`src/rtl/pulse_retry_queue.sv`:
```
// Source-domain event queue that issues pending events one at a time as sync_pulse and
// retries rejected pulses after a backoff. Optional statistics: PULSE_RETRY_STATS_EN.
module pulse_retry_queue #(
  parameter int unsigned CNT_W       = 8,
  parameter int unsigned BACKOFF_CYC = 4,
  parameter int unsigned STAT_W      = 16
) (
  input  logic              src_clk,
  input  logic              src_rst_n,
  input  logic              evt_in,
  input  logic              clr,
  input  logic              sync_fail,
  output logic              sync_pulse,
  output logic [CNT_W-1:0]  pending,
  output logic              full,
  output logic              overflow,
  output logic              busy,
  output logic [STAT_W-1:0] retry_cnt,
  output logic [STAT_W-1:0] deliver_cnt
);

  typedef enum logic [1:0] {StIdle, StIssue, StCheck, StBackoff} state_e;

  localparam int unsigned BoW = (BACKOFF_CYC > 2) ? $clog2(BACKOFF_CYC) : 1;
  localparam logic [BoW-1:0] BoInit = (BACKOFF_CYC > 0) ? BoW'(BACKOFF_CYC - 1) : '0;

  state_e             state_q, state_d;
  logic [BoW-1:0]     bo_q, bo_d;
  logic [CNT_W-1:0]   pending_q, pending_d;
  logic               overflow_q, overflow_d;
  logic               inc, dec;

  assign full = (pending_q == '1);

  always_comb begin
    state_d    = state_q;
    bo_d       = bo_q;
    dec        = (state_q == StCheck) && !sync_fail;
    // A simultaneous delivery frees a slot, so a full queue still accepts the event.
    inc        = evt_in && !(full && !dec);
    overflow_d = overflow_q | (evt_in && full && !dec);
    pending_d  = pending_q + CNT_W'(inc) - CNT_W'(dec);

    case (state_q)
      StIdle: begin
        if (pending_q != '0) state_d = StIssue;
      end
      StIssue: state_d = StCheck;
      StCheck: begin
        if (!sync_fail) begin
          state_d = StIdle;
        end else if (BACKOFF_CYC == 0) begin
          state_d = StIssue;
        end else begin
          state_d = StBackoff;
          bo_d    = BoInit;
        end
      end
      StBackoff: begin
        if (bo_q == '0) state_d = StIssue;
        else            bo_d    = bo_q - 1'b1;
      end
      default: state_d = StIdle;
    endcase

    if (clr) begin
      state_d    = StIdle;
      bo_d       = '0;
      pending_d  = '0;
      overflow_d = 1'b0;
    end
  end

  always_ff @(posedge src_clk or negedge src_rst_n) begin
    if (!src_rst_n) begin
      state_q    <= StIdle;
      bo_q       <= '0;
      pending_q  <= '0;
      overflow_q <= 1'b0;
    end else begin
      state_q    <= state_d;
      bo_q       <= bo_d;
      pending_q  <= pending_d;
      overflow_q <= overflow_d;
    end
  end

  assign sync_pulse = (state_q == StIssue);
  assign busy       = (state_q != StIdle);
  assign pending    = pending_q;
  assign overflow   = overflow_q;

`ifdef PULSE_RETRY_STATS_EN
  logic [STAT_W-1:0] retry_q, deliver_q;

  // Results are counted even in a clr cycle: the pulse was really issued.
  always_ff @(posedge src_clk or negedge src_rst_n) begin
    if (!src_rst_n) begin
      retry_q   <= '0;
      deliver_q <= '0;
    end else if (state_q == StCheck) begin
      if (sync_fail) begin
        if (retry_q != '1) retry_q <= retry_q + 1'b1;
      end else begin
        if (deliver_q != '1) deliver_q <= deliver_q + 1'b1;
      end
    end
  end

  assign retry_cnt   = retry_q;
  assign deliver_cnt = deliver_q;
`else
  assign retry_cnt   = '0;
  assign deliver_cnt = '0;
`endif

endmodule

```
`config.mk`:
```
export PLATFORM = asap7
export DESIGN_NAME = pulse_retry_queue
export DESIGN_NICKNAME = d
export VERILOG_FILES = /design/src/rtl/pulse_retry_queue.sv
export SDC_FILE = /design/constraint.sdc
export NUM_CORES = 1
export LEC_CHECK = 0
export BUFFER_PORTS_ARGS = -buffer_cell BUFx2_ASAP7_75t_R
export CAP_MARGIN = 20
export CORE_ASPECT_RATIO = 2
export CORE_UTILIZATION = 30
export CORNER = TC
export DETAILED_ROUTE_END_ITERATION = 16
export PLACE_DENSITY = 0.56
export SYNTH_ARGS = -nofsm -noshare
export SYNTH_HDL_FRONTEND = slang
export SYNTH_SLANG_ARGS = --single-unit
```
`constraint.sdc`:
```
# times in ps, capacitances in fF
create_clock -name src_clk -period 350 [get_ports src_clk]
set_input_delay 87.5 -clock src_clk [delete_from_list [all_inputs] [get_ports src_clk]]
set_output_delay 87.5 -clock src_clk [all_outputs]
set_load 1 [all_outputs]
```
### After elaboration in Yosys (flattened, before gate mapping)

Index checks and enable logic that the tools add are counted.

| operators by class | value |
|---|---|
| $add $sub $neg | 3 |
| equal/unequal tests | 8 |
| muxes and demuxes | 11 |
| bitwise logic cells | 1 |
| reduce and logical (&&, ||, !) cells | 15 |

Operator list:

| cell | number |
|---|---|
| two-way mux 2 bit | 7 |
| != test 3 bit (second input constant) | 4 |
| adder 8 x 1 -> 8 bit | 1 |
| equality test 8 bit (second input constant) | 1 |
| two-way mux 8 bit | 1 |
| case mux 2 bit (4 select lines) | 1 |
| nonzero test 8 bit | 1 |
| subtractor 8 x 1 -> 8 bit | 1 |
| logical AND 1 bit | 5 |
| equality test 2 bit (second input constant) | 2 |
| zero test 2 bit | 2 |
| case mux 2 bit (2 select lines) | 1 |
| zero test 1 bit | 3 |
| AND reduction 3 bit | 1 |
| nonzero test 3 bit | 1 |
| equality test 2 x 1 -> 1 bit (second input constant) | 1 |
| AND reduction 2 bit | 1 |
| nonzero test 2 bit | 1 |
| subtractor 2 x 1 -> 2 bit (second input constant) | 1 |
| two-way mux 1 bit | 1 |
| bitwise OR 1 bit | 1 |

| word-level totals | value |
|---|---|
| bits in registers | 13 |
| input port bits | 5 |
| output and inout port bits | 44 |
| logic and storage cells | 42 |

### Logic depth before layout (Yosys ltp)

Gate-level depths: netlist (run 1).

| depth | value |
|---|---|
| depth in word-level cells | 9 |
| depth in mapped cells | 10 |

### Worst setup path after synthesis (run 1)

No wires, ideal clock.

| path | value |
|---|---|
| path kind | reg2reg |
| start | register pending_q[2] (netlist: pending[2]) |
| end | register pending_q[6] (netlist: pending[6]) |
| library setup time | 18.9 ps |
| arrival time | 351.9 ps |
| data required time | 331.1 ps |
| slack | -20.8 ps |
| cell stages (with the launch flop) | 10 |
| cells stage by stage | DFFASRHQNx1 > BUFx6f > OR5x1 > OR4x2 > AOI22x1 > FAx1 > AND4x1 > OA22x2 > XNOR2x2 > AND2x2 |

| between the ends | value |
|---|---|
| cells in the longest elaborated chain, start to end | 7 |

RTL lines:

| what | RTL line | RTL |
|---|---|---|
| from (decl) | 29 | `logic [CNT_W-1:0] pending_q, pending_d;` |
| from (signal assigned) | 83 | `pending_q <= pending_d;` |
| equality test 8 bit | 33 | `assign full = (pending_q == '1);` |
| logical AND 1 bit | 40 | `inc = evt_in && !(full && !dec);` |
| zero test 1 bit | 40 |  |
| logical AND 1 bit | 40 |  |
| adder 8 x 1 -> 8 bit * | 42 | `pending_d = pending_q + CNT_W'(inc) - CNT_W'(dec);` |
| subtractor 8 x 1 -> 8 bit * | 42 |  |
| two-way mux 8 bit * | 66 | `if (clr) begin` |
| net pending_d[6] | 29 |  |

The timed path passes the listed nets; every way through them passes the cells marked *.
A chain may end at the register's enable or synchronous reset.

### Worst setup path after layout (run 1)

| path | value |
|---|---|
| start | register pending_q[4] (netlist: pending[4]) |
| end | register pending_q[6] (netlist: pending[6]) |

Same word-level chain as after synthesis.

==> results of run 1 <==
worst paths after layout:
kind / startpoint / slack, ps / end / cells after the start
max: pending[4]$_DFF_PN0_ / -1 / pending[6]$_DFF_PN0_ / 8
min reg2reg: bo_q[1]$_DFFE_PN0P_ / 80 / bo_q[1]$_DFFE_PN0P_ / 2
min: src_rst_n / 44 / pending[2]$_DFF_PN0_ / 1
max in group asynchronous: src_rst_n / 286 / bo_q[1]$_DFFE_PN0P_ / 1
max reg2reg: pending[4]$_DFF_PN0_ / -1 / pending[6]$_DFF_PN0_ / 8
min in group src_clk: clr / 62 / bo_q[1]$_DFFE_PN0P_ / 2
power groups by stage:
| stage | combinational, mW | sequential [mW] | clock (mW) |
|---|---|---|---|
| 2_1_floorplan | 0.161 | 0.0710 | 0 |
| 3_3_place_gp | 0.211 | 0.0694 | 0 |
| 3_5_place_dp | 0.212 | 0.0695 | 0 |
| 4_1_cts | 0.212 | 0.0683 | 0.0280 |
| 5_1_grt | 0.222 | 0.0693 | 0.0295 |
| 6_report | 0.212 | 0.0676 | 0.0274 |
critical path, stage by stage (launching register included):
cell and delay, ps:
DFFASRHQNx1 67, OR5x1 55, OR4x2 51, AOI22x1 23, FAx1 36, AND4x1 32, OA22x2 28, XNOR2x2 28
AND2x2 18
placed cells by master (no fill, tap or decap), types with 3 or more instances in the layout:
cell type	count
XNOR2x2	8
INVx1	16
AND3x1	3
NOR2x1	7
TIEHIx1	13
AO21x1	8
BUFx2	19
OAI21x1	3
AND2x2	12
OR5x1	3
OR2x2	3
OA211x2	4
BUFx3	19
TIELOx1	32
DFFASRHQNx1	13
NAND2x1	6
AND4x1	4
synthesized netlist by cell type:
cell         count
BUFx2           36
INVx1           17
DFFASRHQNx1     13
AND2x2          12
AO21x1           8
XNOR2x2          8
NOR2x1           7
NAND2x1          6
AND4x1           4
OA211x2          4
AND3x1           3
OAI21x1          3
OR2x2            3
OR5x1            3
AOI21x1          2
OR3x1            2
OR4x1            2
AND4x2           1
AND5x1           1
AO21x2           1
AO221x1          1
AO22x1           1
AO31x2           1
AOI211x1         1
AOI22x1          1
BUFx6f           1
FAx1             1
OA21x2           1
OA22x2           1
OA31x2           1
OR4x2            1
TIEHIx1          1
TIELOx1          1
XOR2x2           1
cells by family (layout without fill, tap and decap cells):
logic type | count (synthesis) | in the layout | share of synthesized area (%)
buf+inv | 54 | 57 | 20.05
xor+xnor | 9 | 9 | 8.236
fa+ha+maj | 1 | 1 | 1.165
other cells | 2 | 45 | 0.4992
flops | 13 | 13 | 28.12
simple gates | 45 | 45 | 23.96
compound gates | 26 | 26 | 17.97
layer usage:
| layer | GRT usage, % | wire length [µm] | part of all wire [%] | up-vias |
|---|---|---|---|---|
| M1 | - | - | - | 509 |
| M2 | 8.256 | 111 | 27 | 684 |
| M3 | 13.40 | 245 | 59 | 70 |
| M4 | 2.771 | 41 | 10 | 22 |
| M5 | 1.797 | 15 | 3.6 | 0 |
| M6 | 0 | 0 | 0 | 0 |
| M7 | 0 | 0 | 0 | - |
area by class of cell:
| type | instances | area (µm²) |
|---|---|---|
| Fill cell | 329 | 34.00 |
| Clock buffer | 4 | 0.2916 |
| Multi-Input combinational cell | 81 | 8.996 |
| Tie cell | 45 | 1.968 |
| Sequential cell | 13 | 4.928 |
| Timing Repair Buffer | 36 | 3.047 |
| Inverter | 17 | 0.7873 |
| Tap cell | 78 | 2.274 |
sequential cells by signal (all words and copies together), names as in the netlist:
signal	count
pending	8
bo_q	2
state_q	2
overflow	1
through the flow:
stage / utilization, % / setup WS, ps / hold slack (ps) / power, mW / instance area (µm²)
after floorplan: - / -19.84 / 66.34 / 0.2322 / 19.41
after global placement: 38.62 / 2.702 / 80.35 / 0.2808 / 21.74
after detailed placement: 38.62 / -0.3578 / 81.20 / 0.2811 / 21.74
after CTS: 39.45 / -1.667 / 44.04 / 0.3087 / 22.21
after global routing: 39.60 / -10.34 / 43.01 / 0.3206 / 22.29
final: 39.60 / -1.359 / 43.59 / 0.3067 / 22.29
repair_timing:
| item | in CTS | in global routing |
|---|---|---|
| endpoints found under the hold margin | 0 | 0 |
| resized for setup | 3 | 3 |
| setup buffers | 1 | 0 |
| endpoints found under the setup margin | 1 | 4 |
| pin swaps | 3 | 3 |
==> flow_summary_export.csv, run 1 <==
group,metric,value,unit
cells_and_area,final_nets,203,
clock_network,worstSkewPairLatency,43,ps
timing,fin_ws,-1.359,ps
routing,ant_nets,0,
critical_path,crit_type,"reg -> reg",
cells_and_area,drive_gt1_share,38.78,%
power,switching_share,40.45,%
synthesis,ys_warn_count,1,
routing,wire_per_inst,1.504,µm
floorplan,row_count,39,
power,p_per_area,13760,nW/µm²
synthesis,syn_inst,150,
synthesis,syn_area,17.53,µm²
grt,track_usage,5.520,%
placed_design,gp_congestion,0.5142,
clock_network,h-tree-depth,1,
flow_run,drv_cap,0,
clock_network,clk_pin_slew,27,ps
routing,vias,1285,
power,total_leakage_power,16.30,nW
floorplan,die_area,94.83,µm²
cells_and_area,final_cells,274,
timing,fmax,2.846,GHz
power,p_int,0.1826,mW
critical_path,worstPathMaxFanout,4,
timing,max_slew.worst_pin.slew,74.15,ps
timing,rsz0062_at_grt,"true",
synthesis,ys_ff_latch,13,
power,comb_power_share,69.0,%
synthesis,yosysUniqueCellTypes,34,
clock_network,cts_hold_buf,0,
power,seqPwrFrac,22.0,%
clock_network,cts_buffers,3,
grt,grt_pass1_vias,1393,
floorplan,dieHeight,12.81,µm
routing,drt_wl_total,412,µm
timing,min_period_over_period,100.4,%
critical_path,cp.required,380,ps
cells_and_area,syn_to_final_growth,27.21,%
routing,dr.first_iter.drc_count,39,
power,peakVddDrop,3.424,mV
grt,grt_first_pass_wirelength,641,µm
timing,slew_violations,0,
clock_network,cts_tree,"done",
placed_design,placed_cells,269,
worst_hold_path,min_path_type,"in -> async",
clock_network,cts_sinks,13,
floorplan,initial_core_util,31.13,%
critical_path,worstPathArrival,382,ps
clock_network,clock_path_buffers,2,
timing,max_slew_margin,76.83,%
timing,tns,-2.202,ps
synthesis,yosysTopAreaCell,"DFFASRHQNx1",
placed_design,dp_hpwl,349.4,µm
outcome,status,"complete, but fails checks",
synthesis,synth_area_per_cell,0.1168,µm²
routing,first_pass_iters,2,
placed_design,placement.io_buffers,16,
grt,grt_start_max_net_pins,14,
power,switchingPower,0.1241,mW
floorplan,die_w,7.404,µm
clock_network,clockRootBuffer,"BUFx2",
timing,hold_viol_final,0,
timing,skew,3.283,ps
synthesis,yosysTopAreaCellShare,28.12,%
routing,drt-vias-per-instance,4.690,
cells_and_area,diodes,0,
critical_path,endpoint_kind,"register",
synthesis,synth_area_leaders,"DFFASRHQNx1 (28%), BUFx2 (15%), XNOR2x2 (7.3%)",
outcome,violations,"negative setup slack",
timing,period_needed,351.4,ps
routing,drc,0,
critical_path,startpoint_type,"register",
floorplan,pin_count,49,
grt,overflow,0,
floorplan,coreArea,56.29,µm²
power,pwr-share-clk,8.9,%
synthesis,yosysSeqAreaShare,28.12,%
timing,setup_violations,3,
Note: power is estimated with default switching activity, not from simulation.
==> inputs of run 2 (changes only) <==
--- a/config.mk
+++ b/config.mk
@@ -7,11 +7,13 @@
 export LEC_CHECK = 0
 export BUFFER_PORTS_ARGS = -buffer_cell BUFx2_ASAP7_75t_R
 export CAP_MARGIN = 20
+export CELL_PAD_IN_SITES_DETAIL_PLACEMENT = 0
+export CELL_PAD_IN_SITES_GLOBAL_PLACEMENT = 1
 export CORE_ASPECT_RATIO = 2
 export CORE_UTILIZATION = 30
 export CORNER = TC
 export DETAILED_ROUTE_END_ITERATION = 16
-export PLACE_DENSITY = 0.56
+export PLACE_DENSITY = 0.7
 export SYNTH_ARGS = -nofsm -noshare
 export SYNTH_HDL_FRONTEND = slang
 export SYNTH_SLANG_ARGS = --single-unit
==> run 2 against run 1 <==
  * The flow now finishes without violations
  * Clock-buffer cell count stayed put
  * Maximum frequency grew 0.64%
  * Register-to-register slack improved by 2 ps
  * Worst hold slack worse by 0.37 ps
  * Critical path depth did not move
  * Non-clock buffer count is 4 higher
  * Power is 1.0% higher
  * First-iteration DRC count up 5.1%
  * Flip-flop and latch count stayed put
  * Critical endpoint unchanged
  * Largest cell class unchanged
  * Worst setup slack improved by 2.2 ps
  * Final cell count up 1.5%
==> flow_summary_export.csv, run 2 (synthesis results as in run 1) <==
group,metric,value,unit
outcome,status,"finished, final reports clean",
routing,drc,0,
cells_and_area,final_util,40.07,%
critical_path,startpoint_type,"register",
timing,skew,3.645,ps
grt,grt_start_max_net_pins,14,
cells_and_area,final_cell_mix,"TIELOx1 (32), BUFx3 (24), BUFx2 (19)",
timing,rsz0062_at_grt,"true",
critical_path,crit_type,"reg -> reg",
cells_and_area,diodes,0,
routing,drt-vias-per-instance,4.809,
timing,max_slew.worst_pin.slew,75.95,ps
floorplan,dieHeight,12.81,µm
placed_design,place_ws,-1.257,ps
routing,wire_per_inst,1.547,µm
routing,dr.first_iter.drc_count,41,
floorplan,die_w,7.404,µm
critical_path,cpPeakStageDelay,66,ps
critical_path,r2r_cells,8,
floorplan,pin_count,49,
clock_network,cts_buffers,3,
timing,max_slew_margin,76.27,%
floorplan,coreArea,56.29,µm²
placed_design,gp_congestion,0.5385,
grt,track_usage,5.613,%
cells_and_area,multiInputGateArea,8.996,µm²
grt,grt_first_pass_wirelength,645,µm
cells_and_area,largest_reg_flops,8,
routing,vias,1337,
critical_path,r2r_start,"pending[4]$_DFF_PN0_",
critical_path,worstPathMaxFanout,4,
timing,period_needed,349.1,ps
clock_network,clock_path_buffers,2,
routing,wl_m4,47,µm
floorplan,initial_core_util,31.13,%
cells_and_area,syn_to_final_growth,28.70,%
flow_run,drv_cap,0,
cells_and_area,drive_gt1_share,40.00,%
timing,min_period_over_period,99.75,%
cells_and_area,final_common_cell,"TIELOx1",
clock_network,cts_tree,"done",
critical_path,r2r_slack,0.9,ps
power,total_leakage_power,16.63,nW
critical_path,worstPathArrival,380,ps
placed_design,placement.io_buffers,16,
grt,overflow,0,
power,total_power,0.3099,mW
floorplan,die_area,94.83,µm²
routing,ant_nets,0,
clock_network,cts_hold_buf,0,
clock_network,cts_sinks,13,
cells_and_area,final_nets,207,
clock_network,worstSkewPairLatency,44,ps
critical_path,slowest_stage,"DFFASRHQNx1",
critical_path,cp_cell_sequence,"OR5x1, OR4x2, AOI22x1, FAx1, AND4x1, OA22x2, XNOR2x2, AND2x2",
critical_path,r2r-end,"pending[6]$_DFF_PN0_",
worst_hold_path,min_path_type,"in -> async",
routing,m2_length,114,µm
timing,slew_violations,0,
grt,grt_pass1_vias,1405,
timing,setup_violations,0,
timing,whs,43.22,ps
cells_and_area,seqCellArea,4.928,µm²
timing,fmax,2.864,GHz
critical_path,endpoint_kind,"register",
timing,hold_viol_final,0,
timing,fin_ws,0.8757,ps
clock_network,clockRootBuffer,"BUFx2",
power,p_per_area,13740,nW/µm²
routing,first_pass_iters,2,
floorplan,row_count,39,
clock_network,clk_pin_slew,27,ps
cells_and_area,fill_cells,353,
placed_design,dp_hpwl,359.2,µm
critical_path,cp.required,381,ps
routing,m3_length,251,µm
clock_network,h-tree-depth,1,
power,peakVddDrop,4.283,mV
routing,drt_wl_total,430,µm
-- run 2: changes by cell type in the layout (fill, tap and decap cells not counted) --
| cell | before | now |
|---|---|---|
| BUFx3 | 19 | 24 |
| INVx2 | 0 | 1 |
| INVx4 | 1 | 0 |
| BUFx6f | 2 | 1 |
-- run 2: layout make-up --
cell class / count / area share (%)
timing repair buffer: 40 / 14.80
sequential: 13 / 21.85
tap: 78 / 10.08
inverter: 17 / 3.361
tie: 45 / 8.727
clock buffer: 4 / 1.293
multi-input combinational: 81 / 39.88
-- run 2: how the worst max path moves through the flow --
| stage | from | end | cells past startpoint |
|---|---|---|---|
| after floorplan | pending[2]$_DFF_PN0_ | pending[6]$_DFF_PN0_ | 9 |
| after CTS | pending[4]$_DFF_PN0_ | full | 5 |
| final | pending[4]$_DFF_PN0_ | pending[6]$_DFF_PN0_ | 8 |
| after global placement | sync_fail | pending[2]$_DFF_PN0_ | 9 |
| after global routing | pending[4]$_DFF_PN0_ | pending[2]$_DFF_PN0_ | 8 |
| after detailed placement | sync_fail | pending[6]$_DFF_PN0_ | 9 |
-- run 2: metal layers --
layer	global-route usage, %	part of all wire [%]
M3	13.50	58
M7	0	0
M5	2.311	4.2
M4	2.494	11
M6	0	0
M2	8.397	27
-- run 2: timing repair --
action | 4_1_cts | 5_1_grt
setup buffers | 3 | 1
gates resized for setup | 1 | 2
pin swaps | 2 | 4
endpoints found under the setup margin | 3 | 4
-- run 2: metrics by stage --
step	TNS [ps]	area [µm²]	instances
final	0	22.56	278
after CTS	0	22.44	277
after global placement	0	21.83	270
after floorplan	-39.07	19.41	193
after detailed placement	-2.455	21.83	270
after global routing	-19.01	22.56	278
-- run 2: where the power goes --
group          total (mW)  switching, mW  internal [mW]
combinational       0.212         0.0958          0.116
sequential         0.0701         0.0147         0.0554
clock              0.0276         0.0159         0.0116
total               0.310          0.126          0.183
-- run 2: worst max-delay path: cells and delay by family (launching register included) --
kind	cells	cell delay, ps
fa+ha+maj	1	37
xor+xnor	1	28
compound gates	2	51
simple gates	4	154
flops	1	66
